## config.mk

```make
export PLATFORM = ihp-sg13g2
export DESIGN_NAME = bit_bus_master
export DESIGN_NICKNAME = d
export VERILOG_FILES = /design/src/rtl/bit_bus_pkg.sv /design/src/rtl/bit_bus_rmw_alu.sv /design/src/rtl/bit_bus_master.sv
export SDC_FILE = /design/constraint.sdc
export NUM_CORES = 1
export LEC_CHECK = 0
export ABC_AREA = 1
export BUFFER_PORTS_ARGS = -buffer_cell sg13g2_buf_2
export CORE_UTILIZATION = 45
export DETAILED_ROUTE_END_ITERATION = 6
export PLACE_DENSITY = 0.74
export SLEW_MARGIN = 20
export SYNTH_ARGS = -nofsm -noshare
export SYNTH_HDL_FRONTEND = slang
export SYNTH_SLANG_ARGS = --single-unit
```

## constraint.sdc

```tcl
create_clock -name CLK -period 3.9 [get_ports CLK]
set_clock_uncertainty 0.05 [all_clocks]
set_input_delay 0.78 -clock CLK [delete_from_list [all_inputs] [get_ports CLK]]
set_output_delay 0.78 -clock CLK [all_outputs]
set_load 0.03 [all_outputs]
```

## src/rtl/bit_bus_pkg.sv

```systemverilog
// rtl/bit_bus_pkg.sv - opcodes, FSM state encoding and read-latency range for the bit bus master
// Shared by bit_bus_master and bit_bus_rmw_alu.
package bit_bus_pkg;

   localparam logic [2:0] OP_READ  = 3'd0;
   localparam logic [2:0] OP_WRITE = 3'd1;
   localparam logic [2:0] OP_SET   = 3'd2;
   localparam logic [2:0] OP_CLR   = 3'd3;
   localparam logic [2:0] OP_TGL   = 3'd4;

   localparam int RD_LAT_MIN = 1;
   localparam int RD_LAT_MAX = 4;

   typedef enum logic [2:0] {
      ST_IDLE     = 3'd0,
      ST_RD_ISSUE = 3'd1,
      ST_RD_WAIT  = 3'd2,
      ST_WR_ISSUE = 3'd3,
      ST_RSP      = 3'd4
   } state_t;

   // Value of the wait counter in the last RD_WAIT cycle (counter starts at 0 on entry).
   function automatic logic [1:0] wait_last(input int lat);
      return (lat > 1) ? 2'(lat - 2) : 2'd0;
   endfunction

endpackage

```

## src/rtl/bit_bus_rmw_alu.sv

```systemverilog
// rtl/bit_bus_rmw_alu.sv - new bit value for SET/CLR/TGL from the bit just read
// Purely combinational; only instantiated when BIT_BUS_RMW_EN is defined.
module bit_bus_rmw_alu
   import bit_bus_pkg::*;
(
   input  logic [2:0] op,
   input  logic       rd,
   output logic       wr
);

   always_comb begin
      wr = rd;
      case (op)
         OP_SET:  wr = 1'b1;
         OP_CLR:  wr = 1'b0;
         OP_TGL:  wr = ~rd;
         default: wr = rd;
      endcase
   end

endmodule

```

## src/rtl/bit_bus_master.sv

```systemverilog
// rtl/bit_bus_master.sv - bit-peripheral bus initiator: one core request -> timed bus strobes -> one response
// Define BIT_BUS_RMW_EN to execute SET/CLR/TGL as read-modify-write; otherwise they are rejected.
module bit_bus_master
   import bit_bus_pkg::*;
#(
   parameter int          RD_LATENCY   = 1,
   parameter logic [15:0] BIT_ADDR_MAX = 16'h00FF
) (
   input  logic        CLK,
   input  logic        RST,
   input  logic        REQ_VALID,
   output logic        REQ_READY,
   input  logic [2:0]  REQ_OP,
   input  logic [15:0] REQ_ADDR,
   input  logic        REQ_DATA,
   output logic        RSP_VALID,
   output logic        RSP_DATA,
   output logic        RSP_ERR,
   output logic        BIT_EN,
   output logic        BIT_WE,
   output logic        BIT_READ,
   output logic        BIT_WRITE,
   output logic [15:0] BIT_InADDR,
   input  logic        BIT_InDATA,
   output logic [15:0] BIT_OutADDR,
   output logic        BIT_OutDATA
);

   localparam int LAT = (RD_LATENCY < RD_LAT_MIN) ? RD_LAT_MIN :
                        ((RD_LATENCY > RD_LAT_MAX) ? RD_LAT_MAX : RD_LATENCY);
   localparam logic [1:0] WAIT_LAST = wait_last(LAT);

   state_t      state;
   logic        ready_q;
   logic        rsp_valid_q;
   logic        rsp_data_q;
   logic        rsp_err_q;
   logic        en_q;
   logic        we_q;
   logic        read_q;
   logic        write_q;
   logic [15:0] in_addr_q;
   logic [15:0] out_addr_q;
   logic        out_data_q;
   logic [1:0]  wait_cnt;
   logic        req_ok;
   logic        read_done;

`ifdef BIT_BUS_RMW_EN
   logic [2:0]  op_q;
   logic        rmw_bit;

   // Fed straight from BIT_InDATA so the write can issue the cycle after sampling.
   bit_bus_rmw_alu u_rmw_alu (
      .op (op_q),
      .rd (BIT_InDATA),
      .wr (rmw_bit)
   );

   assign req_ok = (REQ_OP <= OP_TGL) && (REQ_ADDR <= BIT_ADDR_MAX);
`else
   assign req_ok = (REQ_OP <= OP_WRITE) && (REQ_ADDR <= BIT_ADDR_MAX);
`endif

   // With latency 1 the data is sampled at the end of the issue cycle itself.
   assign read_done = (LAT == 1) ? (state == ST_RD_ISSUE)
                                 : ((state == ST_RD_WAIT) && (wait_cnt == WAIT_LAST));

   always_ff @(posedge CLK or posedge RST) begin
      if (RST) begin
         state       <= ST_IDLE;
         ready_q     <= 1'b0;
         rsp_valid_q <= 1'b0;
         rsp_data_q  <= 1'b0;
         rsp_err_q   <= 1'b0;
         en_q        <= 1'b0;
         we_q        <= 1'b0;
         read_q      <= 1'b0;
         write_q     <= 1'b0;
         in_addr_q   <= 16'h0000;
         out_addr_q  <= 16'h0000;
         out_data_q  <= 1'b0;
         wait_cnt    <= 2'd0;
`ifdef BIT_BUS_RMW_EN
         op_q        <= OP_READ;
`endif
      end else begin
         en_q        <= 1'b0;
         we_q        <= 1'b0;
         read_q      <= 1'b0;
         write_q     <= 1'b0;
         rsp_valid_q <= 1'b0;
         rsp_err_q   <= 1'b0;
         case (state)
            ST_IDLE: begin
               if (REQ_VALID && ready_q) begin
                  ready_q <= 1'b0;
`ifdef BIT_BUS_RMW_EN
                  op_q    <= REQ_OP;
`endif
                  if (!req_ok) begin
                     state       <= ST_RSP;
                     rsp_valid_q <= 1'b1;
                     rsp_err_q   <= 1'b1;
                     rsp_data_q  <= 1'b0;
                  end else if (REQ_OP == OP_WRITE) begin
                     state      <= ST_WR_ISSUE;
                     en_q       <= 1'b1;
                     we_q       <= 1'b1;
                     write_q    <= 1'b1;
                     out_addr_q <= REQ_ADDR;
                     out_data_q <= REQ_DATA;
                  end else begin
                     state     <= ST_RD_ISSUE;
                     en_q      <= 1'b1;
                     read_q    <= 1'b1;
                     in_addr_q <= REQ_ADDR;
                  end
               end else begin
                  ready_q <= 1'b1;
               end
            end
            ST_RD_ISSUE, ST_RD_WAIT: begin
               if (read_done) begin
`ifdef BIT_BUS_RMW_EN
                  if (op_q != OP_READ) begin
                     state      <= ST_WR_ISSUE;
                     en_q       <= 1'b1;
                     we_q       <= 1'b1;
                     write_q    <= 1'b1;
                     out_addr_q <= in_addr_q;
                     out_data_q <= rmw_bit;
                  end else
`endif
                  begin
                     state       <= ST_RSP;
                     rsp_valid_q <= 1'b1;
                     rsp_data_q  <= BIT_InDATA;
                  end
               end else begin
                  state    <= ST_RD_WAIT;
                  wait_cnt <= (state == ST_RD_ISSUE) ? 2'd0 :
                              ((wait_cnt == 2'd3) ? wait_cnt : wait_cnt + 2'd1);
               end
            end
            ST_WR_ISSUE: begin
               state       <= ST_RSP;
               rsp_valid_q <= 1'b1;
               rsp_data_q  <= out_data_q;
            end
            ST_RSP: begin
               state   <= ST_IDLE;
               ready_q <= 1'b1;
            end
            default: begin
               state   <= ST_IDLE;
               ready_q <= 1'b0;
            end
         endcase
      end
   end

   assign REQ_READY   = ready_q;
   assign RSP_VALID   = rsp_valid_q;
   assign RSP_DATA    = rsp_data_q;
   assign RSP_ERR     = rsp_err_q;
   assign BIT_EN      = en_q;
   assign BIT_WE      = we_q;
   assign BIT_READ    = read_q;
   assign BIT_WRITE   = write_q;
   assign BIT_InADDR  = in_addr_q;
   assign BIT_OutADDR = out_addr_q;
   assign BIT_OutDATA = out_data_q;

endmodule

```

==> results of run 1 <==
[layout make-up]
class	instances	area share, %
Sequential cell	43	53.04
Timing Repair Buffer	82	17.91
Inverter	17	3.015
Clock buffer	9	3.289
Clock inverter	5	0.6852
Multi-Input combinational cell	102	22.06
[state kept, by name (all words and copies together), names as in the netlist]
signal / count
BIT_OutADDR: 16
BIT_EN: 1
REQ_READY: 1
BIT_READ: 1
BIT_InADDR: 16
BIT_OutDATA: 1
RSP_DATA: 1
RSP_VALID: 1
BIT_WRITE: 1
state: 3
RSP_ERR: 1
[power by group through the flow]
stage,combinational (mW),clock (mW),sequential [mW]
2_1_floorplan,0.0220,0,0.614
3_3_place_gp,0.0374,0,0.610
3_5_place_dp,0.0379,0,0.610
4_1_cts,0.0382,0.190,0.602
5_1_grt,0.0419,0.209,0.601
6_report,0.0378,0.184,0.602
[critical path, cell delays in order]
cell,delay [ns]
buf_2,0.06
nor2_1,0.06
inv_1,0.04
nor2_2,0.07
inv_1,0.05
nor2_2,0.07
buf_1,0.16
buf_1,0.14
buf_1,0.16
nand4_1,0.14
nand2_1,0.06
[worst max-delay path by stage]
stage | slack (ns) | from | end | depth (start not counted)
final | 2.16 | REQ_ADDR[8] | BIT_InADDR[4]$_DFFE_PP0P_ | 11
after global placement | 1.94 | REQ_ADDR[15] | BIT_InADDR[4]$_DFFE_PP0P_ | 11
after detailed placement | 1.94 | REQ_ADDR[8] | BIT_InADDR[4]$_DFFE_PP0P_ | 11
after global routing | 2.02 | REQ_ADDR[8] | BIT_InADDR[4]$_DFFE_PP0P_ | 11
after CTS | 2.17 | REQ_ADDR[8] | BIT_InADDR[4]$_DFFE_PP0P_ | 11
after floorplan | 2.11 | RST | BIT_EN$_DFF_PP0_ | 1
[metrics by stage]
step | instance area (um2) | utilization [%] | worst slack (ns) | total power [mW] | hold slack, ns
4_1_cts | 3972 | 56.53 | 2.171 | 0.8300 | 0.2295
3_5_place_dp | 3814 | 54.29 | 1.937 | 0.6476 | 0.2158
6_report | 3972 | 56.53 | 2.158 | 0.8240 | 0.2259
2_1_floorplan | 3262 | - | 2.112 | 0.6357 | 0.2637
5_1_grt | 3972 | 56.53 | 2.018 | 0.8524 | 0.2366
3_3_place_gp | 3814 | 54.29 | 1.942 | 0.6470 | 0.2150
[cells in the mapped netlist]
cell	instances	area share (%)
buf_8	3	2.2
buf_1	2	0.44
nor2_1	6	1.3
buf_4	2	0.89
nor3_1	1	0.28
buf_16	1	1.4
nand2_1	44	9.8
nand3_1	6	1.7
a21oi_1	3	0.83
nor2_2	4	1.3
nand2_2	1	0.33
inv_4	5	1.7
o21ai_1	2	0.56
inv_1	12	2.0
nand4_1	18	6.0
dfrbpq_1	43	65
nor2b_1	17	4.7
[kinds of logic after synthesis]
family	count (synthesis)
buffers and inverters	25
DFF	43
AOI/OAI and AO/OA	5
and+or+nand+nor	97
[per-layer routing]
metal   vias up  wire, um  share of wire (%)  GRT usage, %
Metal5        -         0                  0             0
Metal4        0        51               0.87             0
Metal3       10      2831                 48         9.717
Metal2      598      3000                 51         14.24
Metal1      752         -                  -             -
==> metrics.txt, run 1 <==
status=finished clean; post_cts resized=0; Comb power frac=4.6%; Post-DP HPWL=4718 um; FF-to-FF setup slack=2.50 ns; Max H-tree Level=3; 1st-pass router iterations=4; DR WL/cell=22.80 um; fin cells=258; commonest non-fill, non-tap cell in the layout=buf_2; Die W=120.1 um; DP Cell Count=244; peak supply drop=1340 uV; Hold Violations, Final=0; Worst Path Max Fanout=8; Lkg Pwr=209.1 nW; Detailed Route Iter0 Violations=44; unrepaired setup endpoints after global routing=no; max-fanout violation count=0; DIE HEIGHT=120.1 um; period utilization=44.66%; sequential area share after synthesis=64.57%; Fill cells=403; Syn-to-layout area delta=21.75%; ANT cells=0; Setup CP Type=in -> reg; largest net degree at the start of global routing=9; Power Density=207.5 mW/mm2; I/O Buffers=64; fmax=574.1 MHz; worst path required time=3.96 ns; CP startpoint kind=input port; r2r startpoint=state[2]$_DFFE_PP0P_; Tightest Hold Check Type=reg -> reg; Final nets=279; die area=0.01443 mm2; most frequent cells in the layout=buf_2, nand2_1, dfrbpq_1; flops & latches, synth=43; Worst-Skew Late Latency=0.22 ns; wirelength, routed=5883 um; CTS tree=built; compound-gate portion of the synthesized area=1.390%; syn_nets=194; Slew Limit Fails=0; CP arrival=1.80 ns; row count=22; Hold Startpoint=BIT_InADDR[10]$_DFFE_PP0P_; worst hold path depth=1; multi-input logic area=876.4 um2; CTS Sinks=43; post-synthesis xor/xnor area fraction=0%; CTS Hold Bufs=0; synth unique cells=17; switching portion of total power=14.73%; Reg2Reg Depth=8; CTS Buf Count=9; synthesized area=0.003262 mm2; net switching power=0.1214 mW; Sequential cell area=0.002107 mm2; vias in the first global route=1377; Min Clock Period, post-route=1.742 ns; Core Area=0.007025 mm2; Max Cap Viol=0; Clock power frac=22.4%; reg-to-reg endpoint=BIT_InADDR[5]$_DFFE_PP0P_; Worst Hold Endpoint=BIT_InADDR[10]$_DFFE_PP0P_; P_int=0.7024 mW; total grt overflow=0; residual DRC count=0; Rel. slew slack=89.26%; Top Ports=65; synthesized instance count=170; RD Place Congestion=0.5619; Tot GR Track Use=5.862%; syn avg cell area=19.19 um2; initial antenna violation count=0; ratio of cells with drive above 1 in the final layout=32.17%; part of the power in registers=73.1%; setup violators final=0; Syn. warnings=1; Setup Fix Bufs, Post-CTS=0; Reg clk slew, reported paths=0.04 ns; post-synthesis mux area share=0%; Tightest Pin Transition=0.2693 ns; CP endpoint kind=register; Vias/cell=5.271; CTS Buffer Depth=2; first-pass GRT wire length=9007 um; largest family of logic cells by synthesized area=simple AND/OR/NAND/NOR gates; clock root cell=buf_4; routed via count=1360; TAP cells=0; Initial Util=46.44%; Simple-Gate Fraction of Synth Area=25.47%; ANT nets after route=0; Fin Setup TNS=0 ns
No activity file was read; power rests on OpenSTA's default activity.
==> run 2: changes to the inputs <==
Settings changed: PLACE_DENSITY 0.74 to 0.77.
Clock period 3.9 ns to 1.5 ns, I/O delays scaled along.
==> metrics.txt, run 2 (same netlist as run 1, synthesis figures left out) <==
status=finished clean; most frequent cells in the layout=buf_2, nand2_1, dfrbpq_1; Detailed Route Iter0 Violations=56; Setup Fix Bufs, Post-CTS=0; Top Ports=65; Setup CP Type=reg -> reg; CP endpoint kind=register; Power Density=533.0 mW/mm2; Reg2Reg Depth=7; Layout Utilization=56.95%; Final Cell Area=0.004001 mm2; CTS Sinks=43; Tightest Hold Check Type=in -> reg; Slew Limit Fails=0; FF-to-FF setup slack=0.22 ns; Tot GR Track Use=5.833%; residual DRC count=0; first-pass GRT wire length=9165 um; Post-DP HPWL=4792 um; CTS Buf Count=9; Final nets=280; Min Clock Period, post-route=1.280 ns; ratio of cells with drive above 1 in the final layout=33.59%; Fin Setup TNS=0 ns; CTS Buffer Depth=2; commonest non-fill, non-tap cell in the layout=buf_2; largest net degree at the start of global routing=9; Syn-to-layout area delta=22.64%; CP startpoint kind=register; Fill cells=386; die area=0.01443 mm2; worst path required time=1.56 ns; RD Place Congestion=0.5554; reg-to-reg endpoint=BIT_OutADDR[1]$_DFFE_PP0P_; CP arrival=1.34 ns; Final Power=2.133 mW; Worst Path Max Fanout=8; TAP cells=0; routed via count=1338; Initial Util=46.44%; ANT nets after route=0; unrepaired setup endpoints after global routing=no; wirelength, routed=5755 um; max-fanout violation count=0; Hold Violations, Final=0; Lkg Pwr=209.9 nW; peak supply drop=2368 uV; CTS tree=built; DIE HEIGHT=120.1 um; Die W=120.1 um; row count=22; initial antenna violation count=0; r2r startpoint=state[2]$_DFFE_PP0P_; clock root cell=buf_4; I/O Buffers=64; DR WL/cell=22.22 um; Max Cap Viol=0; DP Area=0.003843 mm2; setup violators final=0; fmax=781.1 MHz; 1st-pass router iterations=4; total grt overflow=0; CP Capture Point=BIT_OutADDR[1]$_DFFE_PP0P_; CTS Hold Bufs=0; post_cts resized=0; Core Area=0.007025 mm2; Vias/cell=5.166; crit path launch=state[2]$_DFFE_PP0P_; Worst-Skew Late Latency=0.22 ns; period utilization=85.34%; Max H-tree Level=3; vias in the first global route=1453; ANT cells=0; minimum hold slack=0.2059 ns; Rel. slew slack=89.27%; Tightest Pin Transition=0.2689 ns; Reg clk slew, reported paths=0.04 ns
run 2: final cells by class:
type	count	area, um2	share of cell area [%]
clock inverter	5	27.22	0.6803
multi-input combinational	102	876.4	21.90
inverter	17	119.8	2.993
sequential	43	2107	52.65
timing repair buffer	83	740.3	18.50
clock buffer	9	130.6	3.265
run 2: worst min path at each step:
| stage | from | to | slack, ns | cells past startpoint |
|---|---|---|---|---|
| 5_1_grt | REQ_DATA | BIT_OutDATA$_DFFE_PP0P_ | 0.19 | 3 |
| 3_5_place_dp | BIT_InADDR[12]$_DFFE_PP0P_ | BIT_InADDR[12]$_DFFE_PP0P_ | 0.22 | 1 |
| 2_1_floorplan | state[1]$_DFFE_PP0P_ | state[1]$_DFFE_PP0P_ | 0.26 | 2 |
| 6_report | REQ_DATA | BIT_OutDATA$_DFFE_PP0P_ | 0.21 | 3 |
| 3_3_place_gp | BIT_InADDR[8]$_DFFE_PP0P_ | BIT_InADDR[8]$_DFFE_PP0P_ | 0.21 | 1 |
| 4_1_cts | REQ_DATA | BIT_OutDATA$_DFFE_PP0P_ | 0.20 | 3 |
run 2: through the flow:
stage	setup WS (ns)	cells
finish	0.2198	259
global route	0.06691	259
CTS	0.2091	259
detailed placement	0.1355	245
global placement	0.1673	245
floorplan	0.1922	170
run 2: routing by layer:
layer	wire length (um)	share of wire [%]	track usage, %
Metal5	0	0	0
Metal4	108	1.9	0.06623
Metal3	2785	48	9.995
Metal2	2861	50	13.68
run 2: worst max-delay path, cell delays in order (launching register included):
cell and delay (ns):
dfrbpq_1 0.21, inv_4 0.04, nand3_1 0.14, nor2_2 0.18, nand3_1 0.29, buf_2 0.18
nand2_1 0.05, nand2_1 0.04
run 2: power breakdown:
group	internal (mW)	switching, mW
clock network	0.230	0.236
logic	0.0378	0.0629
registers	1.56	0.00471
==> run 3: changes to the inputs <==
Settings changed: PLACE_DENSITY 0.77 to 0.76.
Clock period 1.5 ns to 1.4 ns, I/O delays scaled along.
==> metrics.txt, run 3 (same netlist as run 1, synthesis figures left out) <==
status=finished clean; Final Power=2.308 mW; net switching power=0.3472 mW; period utilization=84.62%; DR WL/cell=22.46 um; first-pass GRT wire length=9367 um; final worst slack=0.2154 ns; routed via count=1347; Core Area=0.007025 mm2; Hold Startpoint=REQ_DATA; setup violators final=0; TAP cells=0; Hold Violations, Final=0; Die W=120.1 um; ANT nets after route=0; vias in the first global route=1459; Tightest Pin Transition=0.2054 ns; pre-CTS setup slack=0.09515 ns; CP max stage delay=0.21 ns; GR Util Metal2=14.80%; Reg clk slew, reported paths=0.05 ns; ratio of cells with drive above 1 in the final layout=33.59%; minimum hold slack=0.1800 ns; Clock power frac=22.6%; Final Cell Area=0.004024 mm2; switching portion of total power=15.04%; peak supply drop=6983 uV; CTS Buffer Depth=2; Min Clock Period, post-route=1.185 ns; unrepaired setup endpoints after global routing=no; worst hold path depth=3; DP Cell Count=248; clock root cell=buf_4; Tightest Hold Check Type=in -> reg; residual DRC count=0; CP cell instances=inv_4 > nand3_1 > nor2_2 > nand3_1 > buf_1 > inv_4 > buf_2 > nor2b_1; Vias/cell=5.141; Rel. slew slack=91.81%; FF-to-FF setup slack=0.22 ns; gr busiest metal=Metal2; Worst Hold Endpoint=BIT_OutDATA$_DFFE_PP0P_; routed wl Metal4=28 um; I/O Buffers=64; Metal3 Wirelength=2840 um; most frequent cells in the layout=buf_2, nand2_1, dfrbpq_1; reg-to-reg endpoint=BIT_OutADDR[13]$_DFFE_PP0P_; ANT cells=0; fmax=844.1 MHz; initial antenna violation count=0; Setup CP Type=reg -> reg; CP arrival=1.24 ns; total grt overflow=0; Metal4 usage=0%; wirelength, routed=5884 um; Worst-Skew Late Latency=0.22 ns; CTS Sinks=43; Initial Util=46.44%; commonest non-fill, non-tap cell in the layout=buf_2; worst path required time=1.46 ns; 1st-pass router iterations=4; RD Place Congestion=0.5454; part of the power in registers=72.6%; Comb power frac=4.8%; CTS Buf Count=9; fin cells=262; P_int=1.961 mW; max-fanout violation count=0; Critical-path top delay cell=dfrbpq_1; Detailed Route Iter0 Violations=67; post_cts resized=0; CTS Hold Bufs=0; CTS tree=built; largest net degree at the start of global routing=9; Slew Limit Fails=0; Max Cap Viol=0; Post-DP HPWL=4817 um; row count=22; Final nets=283; Setup Fix Bufs, Post-CTS=0; CP endpoint kind=register; DIE HEIGHT=120.1 um; Tot GR Track Use=6.049%; r2r startpoint=state[2]$_DFFE_PP0P_; Metal3 Usage GRT=9.944%; Fin Setup TNS=0 ns; Reg2Reg Depth=8; Top Ports=65; Max H-tree Level=3; Layout Utilization=57.28%; CP startpoint kind=register; Metal2 wire length=3016 um; Lkg Pwr=208.0 nW; Power Density=573.5 mW/mm2; Worst Path Max Fanout=8; die area=0.01443 mm2; WP buf/inv=4; Syn-to-layout area delta=23.36%; CP top delay family=simple AND/OR/NAND/NOR gates; DP Area=0.003866 mm2
[run 3: cell types whose count changed in the layout (fill, tap and decap cells not counted), sizes merged]
| cell | delta |
|---|---|
| buf | +3 |
[run 3: final cells by class]
cell class,instances,area (um2)
fill,387,3001
sequential,43,2107
multi-input combinational,102,876.4
timing repair buffer,86,763.9
clock buffer,9,130.6
inverter,17,119.8
clock inverter,5,27.22
[run 3: power by group through the flow]
stage	registers, mW	clock network [mW]	logic [mW]
4_1_cts	1.68	0.539	0.112
5_1_grt	1.67	0.587	0.123
3_5_place_dp	1.70	0	0.111
3_3_place_gp	1.70	0	0.109
2_1_floorplan	1.71	0	0.0612
6_report	1.68	0.521	0.110
[run 3: worst max-delay path by stage]
stage / startpoint / endpoint / depth (start not counted)
3_5_place_dp: REQ_ADDR[15] / BIT_OutADDR[0]$_DFFE_PP0P_ / 10
6_report: state[2]$_DFFE_PP0P_ / BIT_OutADDR[13]$_DFFE_PP0P_ / 8
2_1_floorplan: RST / BIT_EN$_DFF_PP0_ / 1
5_1_grt: state[2]$_DFFE_PP0P_ / BIT_OutADDR[10]$_DFFE_PP0P_ / 8
4_1_cts: state[2]$_DFFE_PP0P_ / BIT_InADDR[5]$_DFFE_PP0P_ / 8
3_3_place_gp: REQ_ADDR[15] / BIT_OutADDR[10]$_DFFE_PP0P_ / 11
[run 3: layer usage]
metal,vias to the layer above,part of all wire [%]
Metal5,-,0
Metal4,0,0.48
Metal3,6,48
Metal2,574,51
Metal1,767,-
[run 3: tightest hold or removal path, stage by stage]
cell	delay, ns
buf_2	0.06
nand4_1	0.04
nand2_1	0.04
